### config.mk
export PLATFORM = asap7
export DESIGN_NAME = seg_scan_bcd_flat
export DESIGN_NICKNAME = d
export VERILOG_FILES = /design/src/rtl/seg_scan_bcd_if.sv /design/src/rtl/seg_scan_bcd.sv /design/src/flat_wrapper.sv
export SDC_FILE = /design/constraint.sdc
export NUM_CORES = 1
export LEC_CHECK = 0
export BUFFER_PORTS_ARGS = -buffer_cell BUFx2_ASAP7_75t_R
export CAP_MARGIN = 20
export CORE_ASPECT_RATIO = 2
export CORE_MARGIN = 0.5
export CORE_UTILIZATION = 56
export CORNER = WC
export CTS_BUF_LIST = BUFx8_ASAP7_75t_R
export DETAILED_ROUTE_END_ITERATION = 10
export PLACE_DENSITY = 0.85
export SYNTH_ARGS = -nofsm -noshare
export SYNTH_HDL_FRONTEND = slang
export SYNTH_SLANG_ARGS = --single-unit
### constraint.sdc
# times in ps, capacitances in fF
create_clock -name CLK100MHZ -period 500 [get_ports CLK100MHZ]
set_input_delay 125 -clock CLK100MHZ [delete_from_list [all_inputs] [get_ports CLK100MHZ]]
set_output_delay 125 -clock CLK100MHZ [all_outputs]
set_load 1 [all_outputs]
### src/rtl/seg_scan_bcd_if.sv
// seg_scan_bcd_if: ALU-side load/busy bundle for the display back-end.
// Carries hex_sel only when SEG_SCAN_HEX_MODE_EN is defined.
interface seg_scan_bcd_if #(
  parameter int DATA_W = 8
);
  logic [DATA_W-1:0] value;
  logic              neg;
  logic              load;
  logic              busy;
`ifdef SEG_SCAN_HEX_MODE_EN
  logic              hex_sel;

  modport master (
    output value, neg, load, hex_sel,
    input  busy
  );

  modport slave (
    input  value, neg, load, hex_sel,
    output busy
  );
`else
  modport master (
    output value, neg, load,
    input  busy
  );

  modport slave (
    input  value, neg, load,
    output busy
  );
`endif
endinterface

### src/rtl/seg_scan_bcd.sv
// seg_scan_bcd: double-dabble binary-to-BCD plus 7-seg anode scan.
// Optional raw-hex display path enabled by SEG_SCAN_HEX_MODE_EN.
module seg_scan_bcd #(
  parameter int DATA_W     = 8,
  parameter int BCD_DIGITS = 3,
  parameter int NUM_DIGITS = 4,
  parameter int SCAN_DIV   = 100000
) (
  input  logic          CLK100MHZ,
  input  logic          rst,
  seg_scan_bcd_if.slave bus,
  input  logic          DispCont,
  output logic [7:0]    AN,
  output logic [6:0]    seg
);
  localparam int HEX_N = (DATA_W + 3) / 4;
  localparam int DISP_N =
    (BCD_DIGITS > HEX_N) ? BCD_DIGITS : HEX_N;
  localparam int BW = 4 * BCD_DIGITS;
  localparam int DW = 4 * DISP_N;
  localparam int CW =
    (SCAN_DIV > 1) ? $clog2(SCAN_DIV) : 1;
  localparam int NW =
    (DATA_W > 1) ? $clog2(DATA_W) : 1;

  typedef enum logic [1:0] {
    IDLE,
    SHIFT,
    COMMIT
  } state_e;

  state_e            state_q, state_d;
  logic [DATA_W-1:0] sh_q, sh_d;
  logic [BW-1:0]     bcd_q, bcd_d;
  logic [BW-1:0]     adj;
  logic [NW-1:0]     cnt_q, cnt_d;
  logic              neg_lat_q, neg_lat_d;
  logic              hex_q, hex_d;
  logic              busy_q, busy_d;
  logic [DW-1:0]     disp_q, disp_d;
  logic              disp_neg_q, disp_neg_d;
  logic [CW-1:0]     scan_q, scan_d;
  logic [2:0]        idx_q, idx_d;
  logic [7:0]        an_q, an_d;
  logic [6:0]        seg_q, seg_d;
  logic              hex_req;
  logic [3:0]        dig;
  logic [6:0]        code;
  logic              blank;
  int                msd;

`ifdef SEG_SCAN_HEX_MODE_EN
  assign hex_req = bus.hex_sel;
`else
  assign hex_req = 1'b0;
`endif

  assign bus.busy = busy_q;
  assign AN       = an_q;
  assign seg      = seg_q;

  function automatic logic [6:0] seg_of(
    input logic [3:0] d
  );
    logic [6:0] s;
    case (d)
      4'h0:    s = 7'h40;
      4'h1:    s = 7'h79;
      4'h2:    s = 7'h24;
      4'h3:    s = 7'h30;
      4'h4:    s = 7'h19;
      4'h5:    s = 7'h12;
      4'h6:    s = 7'h02;
      4'h7:    s = 7'h78;
      4'h8:    s = 7'h00;
      4'h9:    s = 7'h10;
      4'hA:    s = 7'h08;
      4'hB:    s = 7'h03;
      4'hC:    s = 7'h46;
      4'hD:    s = 7'h21;
      4'hE:    s = 7'h06;
      default: s = 7'h0E;
    endcase
    return s;
  endfunction

  // Conversion FSM state register
  always_ff @(posedge CLK100MHZ) begin
    if (rst) begin
      state_q <= IDLE;
    end else begin
      state_q <= state_d;
    end
  end

  // Conversion FSM next state
  always_comb begin
    state_d = state_q;
    unique case (state_q)
      IDLE: begin
        if (bus.load) begin
          state_d = hex_req ? COMMIT : SHIFT;
        end
      end
      SHIFT: begin
        if (cnt_q == NW'(DATA_W - 1)) begin
          state_d = COMMIT;
        end
      end
      COMMIT:  state_d = IDLE;
      default: state_d = IDLE;
    endcase
  end

  // Conversion datapath: latch, add-3/shift, commit to display
  always_comb begin
    sh_d       = sh_q;
    bcd_d      = bcd_q;
    cnt_d      = cnt_q;
    neg_lat_d  = neg_lat_q;
    hex_d      = hex_q;
    disp_d     = disp_q;
    disp_neg_d = disp_neg_q;
    adj        = bcd_q;
    for (int i = 0; i < BCD_DIGITS; i++) begin
      if (bcd_q[4*i +: 4] >= 4'd5) begin
        adj[4*i +: 4] = bcd_q[4*i +: 4] + 4'd3;
      end
    end
    unique case (state_q)
      IDLE: begin
        if (bus.load) begin
          sh_d      = bus.value;
          neg_lat_d = bus.neg;
          hex_d     = hex_req;
          bcd_d     = '0;
          cnt_d     = '0;
        end
      end
      SHIFT: begin
        bcd_d = {adj[BW-2:0], sh_q[DATA_W-1]};
        sh_d  = sh_q << 1;
        cnt_d = cnt_q + 1'b1;
      end
      COMMIT: begin
        disp_d = '0;
        if (hex_q) begin
          disp_d[DATA_W-1:0] = sh_q;
        end else begin
          disp_d[BW-1:0] = bcd_q;
        end
        disp_neg_d = neg_lat_q & ~hex_q;
      end
      default: ;
    endcase
    busy_d = (state_d != IDLE);
  end

  // Scan timing and slot formatting
  always_comb begin
    scan_d = scan_q + 1'b1;
    idx_d  = idx_q;
    if (scan_q == CW'(SCAN_DIV - 1)) begin
      scan_d = '0;
      if (idx_q == 3'(NUM_DIGITS - 1)) begin
        idx_d = '0;
      end else begin
        idx_d = idx_q + 3'd1;
      end
    end
    msd = 0;
    dig = '0;
    for (int i = 0; i < DISP_N; i++) begin
      if (disp_q[4*i +: 4] != 4'd0) begin
        msd = i;
      end
      if (int'(idx_q) == i) begin
        dig = disp_q[4*i +: 4];
      end
    end
    blank = 1'b0;
    if (int'(idx_q) <= msd) begin
      code = seg_of(dig);
    end else if (disp_neg_q && (|disp_q) &&
                 int'(idx_q) == msd + 1) begin
      code = 7'h3F;
    end else begin
      code  = 7'h7F;
      blank = 1'b1;
    end
    seg_d = code;
    if (scan_q == '0 || !DispCont || blank) begin
      an_d = 8'hFF;
    end else begin
      an_d = ~(8'h01 << idx_q);
    end
  end

  // Datapath, display and pin registers
  always_ff @(posedge CLK100MHZ) begin
    if (rst) begin
      sh_q       <= '0;
      bcd_q      <= '0;
      cnt_q      <= '0;
      neg_lat_q  <= 1'b0;
      hex_q      <= 1'b0;
      busy_q     <= 1'b0;
      disp_q     <= '0;
      disp_neg_q <= 1'b0;
      scan_q     <= '0;
      idx_q      <= '0;
      an_q       <= 8'hFF;
      seg_q      <= 7'h7F;
    end else begin
      sh_q       <= sh_d;
      bcd_q      <= bcd_d;
      cnt_q      <= cnt_d;
      neg_lat_q  <= neg_lat_d;
      hex_q      <= hex_d;
      busy_q     <= busy_d;
      disp_q     <= disp_d;
      disp_neg_q <= disp_neg_d;
      scan_q     <= scan_d;
      idx_q      <= idx_d;
      an_q       <= an_d;
      seg_q      <= seg_d;
    end
  end
endmodule

### src/flat_wrapper.sv
// flat-port wrapper written by rule: the top's interface ports become plain ports
module seg_scan_bcd_flat 
#(
  parameter int DATA_W     = 8,
  parameter int BCD_DIGITS = 3,
  parameter int NUM_DIGITS = 4,
  parameter int SCAN_DIV   = 100000
)
  (CLK100MHZ, rst, DispCont, AN, seg, bus_value, bus_neg, bus_load, bus_busy);
  seg_scan_bcd_if #(.DATA_W(DATA_W)) bus_i ();
  input  logic CLK100MHZ;
  input  logic rst;
  input  logic DispCont;
  output logic [7:0] AN;
  output logic [6:0] seg;
  input wire logic [$bits(bus_i.value)-1:0] bus_value;
  input wire logic [$bits(bus_i.neg)-1:0] bus_neg;
  input wire logic [$bits(bus_i.load)-1:0] bus_load;
  output wire logic [$bits(bus_i.busy)-1:0] bus_busy;
  assign bus_i.value = bus_value;
  assign bus_i.neg = bus_neg;
  assign bus_i.load = bus_load;
  assign bus_busy = bus_i.busy;
  seg_scan_bcd #(.DATA_W(DATA_W), .BCD_DIGITS(BCD_DIGITS), .NUM_DIGITS(NUM_DIGITS), .SCAN_DIV(SCAN_DIV)) u_core (.CLK100MHZ(CLK100MHZ), .rst(rst), .bus(bus_i), .DispCont(DispCont), .AN(AN), .seg(seg));
endmodule
### asap7_excerpts/config.mk
# Excerpt of asap7/config.mk
# The design's config.mk overrides what is set with ?=.
export DONT_USE_CELLS          = *x1p*_ASAP7* *xp*_ASAP7*
export DONT_USE_CELLS          += SDF* ICG*
export MIN_ROUTING_LAYER       ?= M2
export MIN_CLK_ROUTING_LAYER   ?= M4
export MAX_ROUTING_LAYER       ?= M7
### asap7_excerpts/tech.lef
# Excerpt of asap7/lef/asap7_tech_1x_201209.lef
LAYER M1
  TYPE ROUTING ;
  DIRECTION VERTICAL ;
  PITCH 0.036 ;
  WIDTH 0.018 ;
END M1
LAYER M2
  TYPE ROUTING ;
  DIRECTION HORIZONTAL ;
  WIDTH 0.018 ;
  PITCH 0.045 0.036 ;
END M2
LAYER M3
  TYPE ROUTING ;
  DIRECTION VERTICAL ;
  PITCH 0.036 ;
  WIDTH 0.018 ;
END M3
LAYER M4
  TYPE ROUTING ;
  DIRECTION HORIZONTAL ;
  PITCH 0.048 ;
  WIDTH 0.024 ;
END M4
LAYER M5
  TYPE ROUTING ;
  DIRECTION VERTICAL ;
  PITCH 0.048 ;
  WIDTH 0.024 ;
END M5
LAYER M6
  TYPE ROUTING ;
  DIRECTION HORIZONTAL ;
  PITCH 0.064 ;
  WIDTH 0.032 ;
END M6
LAYER M7
  TYPE ROUTING ;
  DIRECTION VERTICAL ;
  PITCH 0.064 ;
  WIDTH 0.032 ;
  TYPE ROUTING ;
  DIRECTION VERTICAL ;
END M7
# Excerpt of asap7/lef/asap7sc7p5t_28_R_1x_220121a.lef
SITE asap7sc7p5t
  CLASS CORE ;
  SIZE 0.054 BY 0.270 ;
END asap7sc7p5t
### asap7_excerpts/setRC.tcl
# Excerpt of asap7/setRC.tcl
# Resistance in kohm and capacitance in fF, per um of wire. Final timing uses extracted values instead.
set_layer_rc -layer M2 -resistance 4.62311E-02 -capacitance 1.84542E-01
set_layer_rc -layer M3 -resistance 3.63251E-02 -capacitance 1.53955E-01
set_layer_rc -layer M4 -resistance 2.03083E-02 -capacitance 1.89434E-01
set_layer_rc -layer M5 -resistance 1.93005E-02 -capacitance 1.71593E-01
set_layer_rc -layer M6 -resistance 1.18619E-02 -capacitance 1.76146E-01
set_layer_rc -layer M7 -resistance 1.25311E-02 -capacitance 1.47030E-01
set_wire_rc -signal -resistance 3.23151E-02 -capacitance 1.73323E-01
set_wire_rc -clock -resistance 5.13971E-02 -capacitance 1.44549E-01
### asap7_excerpts/cells.lib
/* Excerpt of the cell library that the flow read, with its values unchanged. Cells: for some kinds
   of gate, the type with the most total area after synthesis. It also covers part of the worst
   setup path after synthesis. Delay tables are given for some arcs of that path, cut to the rows
   and columns near its slews and loads. Of an arc's conditions, only those that set its delay on
   the path are kept. Units and nominal conditions, the same in each file, are given once.
   Everything else is left out. */
/* asap7/lib/NLDM/asap7sc7p5t_AO_RVT_SS_nldm_211120.lib.gz */
library (asap7sc7p5t_AO_RVT_SS_nldm_211120) {
  delay_model : table_lookup;
  capacitive_load_unit (1,ff);
  leakage_power_unit : "1pW";
  time_unit : "1ps";
  voltage_unit : "1V";
  input_threshold_pct_fall : 50;
  input_threshold_pct_rise : 50;
  nom_temperature : 100;
  nom_voltage : 0.63;
  output_threshold_pct_fall : 50;
  output_threshold_pct_rise : 50;
  slew_lower_threshold_pct_fall : 10;
  slew_lower_threshold_pct_rise : 10;
  slew_upper_threshold_pct_fall : 90;
  slew_upper_threshold_pct_rise : 90;
  operating_conditions (PVT_0P63V_100C) {
    process : 1;
    temperature : 100;
    voltage : 0.63;
  }
  cell (AO21x1_ASAP7_75t_R) {
    area : 0.08748;
    leakage_power () {
      value : 1595.57;
    }
    pin (Y) {
      direction : output;
      function : "(A1 * A2) + (B)";
    }
    pin (A1) {
      direction : input;
      capacitance : 0.514506;
    }
    pin (A2) {
      direction : input;
      capacitance : 0.528252;
    }
    pin (B) {
      direction : input;
      capacitance : 0.529141;
    }
  }
}
/* asap7/lib/NLDM/asap7sc7p5t_INVBUF_RVT_SS_nldm_220122.lib.gz */
library (asap7sc7p5t_INVBUF_RVT_SS_nldm_211120) {
  lu_table_template (delay_template_7x7_x1) {
    variable_1 : input_net_transition;
    variable_2 : total_output_net_capacitance;
  }
  cell (BUFx2_ASAP7_75t_R) {
    area : 0.0729;
    leakage_power () {
      value : 1885.9;
    }
    pin (Y) {
      direction : output;
      function : "A";
    }
    pin (A) {
      direction : input;
      capacitance : 0.5065;
    }
  }
  cell (BUFx6f_ASAP7_75t_R) {
    area : 0.1458;
    pin (Y) {
      direction : output;
      function : "A";
      timing () {
        related_pin : "A";
        timing_sense : positive_unate;
        timing_type : combinational;
        cell_fall (delay_template_7x7_x1) {
          index_1 ("20, 40, 80");
          index_2 ("2.88, 5.76");
          values ( \
            "28.8082, 32.1925", \
            "35.6888, 39.0962", \
            "45.8207, 49.4843" \
          );
        }
      }
    }
    pin (A) {
      direction : input;
      capacitance : 1.11924;
    }
  }
}
/* asap7/lib/NLDM/asap7sc7p5t_SEQ_RVT_SS_nldm_220123.lib */
library (asap7sc7p5t_SEQ_RVT_SS_nldm_220123) {
  lu_table_template (delay_template_7x7) {
    variable_1 : input_net_transition;
    variable_2 : total_output_net_capacitance;
  }
  cell (DFFHQNx1_ASAP7_75t_R) {
    area : 0.2916;
    leakage_power () {
      value : 3148.24;
    }
    pin (QN) {
      direction : output;
      function : "IQN";
      timing () {
        related_pin : "CLK";
        timing_sense : non_unate;
        timing_type : rising_edge;
        cell_fall (delay_template_7x7) {
          index_1 ("5, 10");
          index_2 ("0.72, 1.44, 2.88, 5.76");
          values ( \
            "68.9433, 77.2515, 90.3294, 109.369", \
            "70.7562, 79.0601, 92.1511, 111.196" \
          );
        }
      }
    }
    pin (CLK) {
      direction : input;
      capacitance : 0.446638;
    }
    pin (D) {
      direction : input;
      capacitance : 0.524726;
    }
    ff (IQN,IQNN) {
      clocked_on : "CLK";
      next_state : "!D";
    }
  }
}
/* asap7/lib/NLDM/asap7sc7p5t_SIMPLE_RVT_SS_nldm_211120.lib.gz */
library (asap7sc7p5t_SIMPLE_RVT_SS_nldm_211120) {
  lu_table_template (delay_template_7x7_x1) {
    variable_1 : input_net_transition;
    variable_2 : total_output_net_capacitance;
  }
  cell (AND2x4_ASAP7_75t_R) {
    area : 0.1458;
    pin (Y) {
      direction : output;
      function : "(A * B)";
      timing () {
        related_pin : "B";
        timing_sense : positive_unate;
        timing_type : combinational;
        cell_rise (delay_template_7x7_x1) {
          index_1 ("5, 10, 20");
          index_2 ("2.88, 5.76");
          values ( \
            "26.8267, 32.4582", \
            "28.371, 33.9928", \
            "31.7077, 37.3114" \
          );
        }
      }
    }
    pin (A) {
      direction : input;
      capacitance : 0.952813;
    }
    pin (B) {
      direction : input;
      capacitance : 0.914873;
    }
  }
  cell (OR3x1_ASAP7_75t_R) {
    area : 0.08748;
    pin (Y) {
      direction : output;
      function : "(A) + (B) + (C)";
      timing () {
        related_pin : "C";
        timing_sense : positive_unate;
        timing_type : combinational;
        cell_fall (delay_template_7x7_x1) {
          index_1 ("20, 40");
          index_2 ("0.72, 1.44, 2.88");
          values ( \
            "46.2898, 51.8108, 60.8392", \
            "49.9615, 55.4759, 64.4735" \
          );
        }
      }
    }
    pin (A) {
      direction : input;
      capacitance : 0.549179;
    }
    pin (B) {
      direction : input;
      capacitance : 0.510903;
    }
    pin (C) {
      direction : input;
      capacitance : 0.511424;
    }
  }
  cell (XOR2x2_ASAP7_75t_R) {
    area : 0.16038;
    pin (Y) {
      direction : output;
      function : "(A * !B) + (!A * B)";
      timing () {
        related_pin : "B";
        timing_sense : negative_unate;
        timing_type : combinational;
        when : "A";
        cell_rise (delay_template_7x7_x1) {
          index_1 ("20, 40");
          index_2 ("1.44, 2.88");
          values ( \
            "53.2917, 59.2748", \
            "59.9333, 65.8999" \
          );
        }
      }
    }
    pin (A) {
      direction : input;
      capacitance : 0.847255;
    }
    pin (B) {
      direction : input;
      capacitance : 0.901156;
    }
  }
}
# Use of the excerpt's cells after synthesis
[synth_cell_usage]
columns = ["lib_cell", "count", "area_um2"]
rows = [
  ["DFFHQNx1", 75, 21.870],
  ["AO21x1", 33, 2.887],
  ["BUFx2", 37, 2.697],
  ["OR3x1", 22, 1.925],
  ["XOR2x2", 5, 0.802],
  ["AND2x4", 1, 0.146],
  ["BUFx6f", 1, 0.146],
  ["types not in the excerpt (25)", 253, 22.686],
  ["total", 427, 53.159],
]

# Cell delays on the worst setup path before layout
# Ideal clock, no wire load.
[synth_launch]
kind = "register to register"
launch_clk_at_ps = 0.0
[synth_arcs]
columns = ["lib_cell", "arc", "edges", "input_transition_ps", "load_fF", "cell_delay_ps", "t_out_ps"]
rows = [
  ["DFFHQNx1", "CLK to QN", "rise to fall", 0.0, 2.80, 87.7, 87.7],
  ["OR5x1", "D to Y", "fall to fall", 54.1, 1.12, 81.8, 169.6],
  ["BUFx6f", "A to Y", "fall to fall", 31.0, 5.21, 35.3, 204.9],
  ["OR4x2", "B to Y", "fall to fall", 16.5, 2.78, 76.2, 281.1],
  ["OR3x1", "C to Y", "fall to fall", 35.6, 2.42, 60.8, 341.9],
  ["OR3x1", "C to Y", "fall to fall", 36.2, 1.40, 54.4, 396.4],
  ["XOR2x2", "B to Y", "fall to rise", 26.2, 0.91, 53.2, 449.5],
  ["AND2x4", "B to Y", "rise to rise", 16.5, 0.52, 26.0, 475.5],
]
[synth_capture]
arrival_time_ps = 475.5
required_ps = 472.4
slack_ps = -3.1

==> impl_results.md <==
- Initial DRT Pass Iterations: 3
- Post-synth top area share: 0.411
- Cell mode on critical path: OR3x1
- Register-to-Register Path Depth: 6
- M4 routed wirelength: 48 µm
- Number of top-level pins: 29
- Worst R2R Setup Slack: 28 ps
- Final setup vio count: 0
- Measured slew at the worst slew-check pin: 237 ps
- Top FF cell, synth: DFFHQNx1
- Clock sinks: 75
- Post-CTS resize count: 0
- Top-count cell post-synth: DFFHQNx1
- Cell taking the most area after synthesis: DFFHQNx1
- Hold Crit Depth: 1
- Max-slew headroom: 0.261
- Hold-fix buffers, CTS: 0
- Place WS: 26.3 ps
- Clock power frac: 0.419
- HP Class: flop to flop
- Simple-gate portion of the synthesized area: 0.255
- Sw Share: 0.218
- Net Switching: 62.7 µW
- Critical path cell sequence: OR5x1 > OR4x2 > OR3x1 > OR3x1 > XOR2x2 > AND2x4
- Seq pwr share: 0.507
- Post-synthesis compound-gate area fraction: 0.203
- Xor/xnor share of the synthesized area: 0.0272
- DR DRC count: 0
- RePlAce Congestion: 0.551
- Row cnt: 50
- Crit-path max cell delay: 91 ps
- H-tree depth: 3
- Detail Route Antenna Nets: 0
- Status: complete, no violations
- Top cells by count, synth: 75 x DFFHQNx1, 57 x INVx1, 37 x BUFx2
- WHS Endpoint: u_core.bcd_q[0]
- Die Y: 14.8 µm
- Avg WL per Cell: 1.56 µm
- Max Root-Sink Buffers: 2
- Setup ws final: 27.8 ps
- CTS Root Cell: BUFx8
- Critical Path Sink Type: flop
- CP Max Fanout: 4
- Mean area per synthesized cell: 0.124 µm²
- Clock Skews: 4.77 ps
- Number of global-route vias before repair: 3515
- Yosys cell types: 32
- Placed Instances: 538
- First-pass GRT wire length: 1.45 mm
- Share of cells above drive strength 1: 0.313
- Syn. warnings: 1
- Via count: 3514
- Seq/Total Area, Yosys: 0.411
- RSZ-0062 raised after global routing: false
- Post-synthesis adder-cell area fraction: 0.00247
- Clock-pin slew on the worst setup and hold paths: 22 ps
- P_leak: 0.775 µW
- Fmax: 2.12 GHz
- Max-Cap Viols: 0
- Via density: 6.34
- Hold Vio Cnt, Final: 0
- Routed wire length: 865 µm
- DIE AREA: 117 µm²
- Fin. max-slew vios: 0
- Critical Path RT: 558 ps
- M3 wire length: 524 µm
- Total grt overflow: 0
- IO Port Bufs: 28
- Startpoint types: flop
- Dpl hpwl: 654 µm
- Worst setup path class: flop to flop
- Area grow syn2layout: 11.5%
- Power Density: 4850 nW/µm²
- CTS tree: built
- Clock Latency Late Sink: 76 ps
- Worst EP arrival: 530 ps
- Worst R2R End: u_core.scan_q[16]
- Largest family of logic cells by synthesized area: simple AND/OR/NAND/NOR gates
- # Post-CTS Setup Buffers: 0
- Core ar.: 91.9 µm²
- Syn Inst Count: 427
- Synth async-reset ratio: 0
- Synthesized flop and latch total: 75
- Combinational fraction of design power: 0.074
- Internal power: 224 µW
- Syn Std Cell Area: 53.2 µm²
- Worst vdd ir: 1480 µV
- Initial drt markers: 55
- Top cells by area, synth: DFFHQNx1 41%, AO21x1 5.4%, BUFx2 5.1%
- Period minus WS final: 472 ps
- Final worst-path cycle share: 0.944
- Hold_sp: u_core.sh_q[7]
- GRT Resource Usage Total: 0.100
- N_diodes: 0
- Initial Util: 0.579
- Post-Layout Cell Count: 554
- Final nets: 462
- CTS buffer count: 9
- Routed length on M2: 266 µm
- CP max stage cell: DFFHQNx1
- Largest net degree at the start of global routing: 32
- Die Wd: 7.89 µm
- Worst reg2reg path startpoint: u_core.scan_q[4]
[metal layers]
| metal | vias to the layer above | share of wire | GRT usage |
|---|---|---|---|
| M1 | 1463 | - | - |
| M2 | 1879 | 0.31 | 0.168 |
| M3 | 143 | 0.61 | 0.246 |
| M4 | 29 | 0.055 | 0.0287 |
| M5 | 0 | 0.029 | 0.0361 |
| M6 | 0 | 0 | 0 |
| M7 | - | 0 | 0 |
[worst max path at each step]
stage | startpoint | to | slack (ps) | cells past startpoint
CTS | u_core.scan_q[4] | u_core.scan_q[16] | 30 | 6
detailed placement | u_core.scan_q[4] | u_core.scan_q[16] | 26 | 6
global route | u_core.scan_q[4] | u_core.scan_q[16] | 20 | 6
floorplan | u_core.scan_q[3] | u_core.scan_q[16] | -3 | 7
global placement | u_core.scan_q[4] | u_core.scan_q[16] | 31 | 6
finish | u_core.scan_q[4] | u_core.scan_q[16] | 28 | 6
[critical path: cells and delay by family, from the launching register on]
kind | cells | cell delay (ps)
DFF | 1 | 91
and+or+nand+nor | 5 | 309
xor gates and xnor gates | 1 | 54
[kinds of logic after synthesis]
logic type / after synthesis
AOI/OAI and AO/OA: 100
xor gates and xnor gates: 9
adders and majority gates: 1
buffers and inverters: 95
DFF: 75
other: 1
and+or+nand+nor: 146
[cell usage in the layout (no fill, tap or decap), types with 2 or more instances in the layout]
cell      synthesis  layout
AO21x1           33      33
OR4x1             2       2
AOI21x1           9       9
AND2x2           21      21
NOR2x1           21      21
OAI21x1           4       4
AND4x1           11      11
OA211x2          20      20
OR3x1            22      22
DFFHQNx1         75      75
TIEHIx1           1       4
OAI22x1           6       6
OR2x2             7       7
OA21x2           17      17
BUFx8             0      13
NAND3x1           5       5
NAND2x1          29      29
AND3x1           21      21
XOR2x2            5       5
XNOR2x2           4       4
BUFx2            37      44
AO32x1            9       9
OR5x1             2       2
INVx1            57      57
[flip-flops by register name, summed over array words and instances (netlist names)]
name,cells
u_core.scan_q,17
u_core.bcd_q,12
u_core.disp_q,12
u_core.AN,8
u_core.sh_q,8
u_core.seg,7
u_core.cnt_q,3
u_core.idx_q,3
u_core.state_q,2
u_core.bus.busy,1
u_core.disp_neg_q,1
u_core.neg_lat_q,1
[cell type report]
class / instances / area, µm²
fillers: 477 / 32.6
multi-input cells: 256 / 25.9
flip-flops and latches: 75 / 21.9
repair buffers: 46 / 3.41
well taps: 100 / 2.92
inverters: 57 / 2.49
clock buffers: 13 / 2.27
clock inverters: 3 / 0.233
tie cells: 4 / 0.175
[metrics by stage]
stage / total power (µW) / hold slack (ps) / setup TNS [ps] / util / cell area (µm²)
after floorplan: 167 / 78.3 / -2.78 / - / 53.3
after global placement: 171 / 81.9 / 0 / 0.618 / 56.8
after detailed placement: 172 / 81.6 / 0 / 0.618 / 56.8
after CTS: 288 / 82.6 / 0 / 0.645 / 59.3
after global routing: 294 / 85.6 / 0 / 0.645 / 59.3
final: 287 / 82.6 / 0 / 0.645 / 59.3
[power by group through the flow]
stage | clock network [µW] | logic (µW) | registers (µW)
floorplan | 0 | 16.7 | 150
global placement | 0 | 21.1 | 150
detailed placement | 0 | 21.4 | 150
CTS | 121 | 21.5 | 146
global route | 126 | 22.5 | 146
finish | 120 | 21.4 | 146
Note: power is estimated with default switching activity, not from simulation.
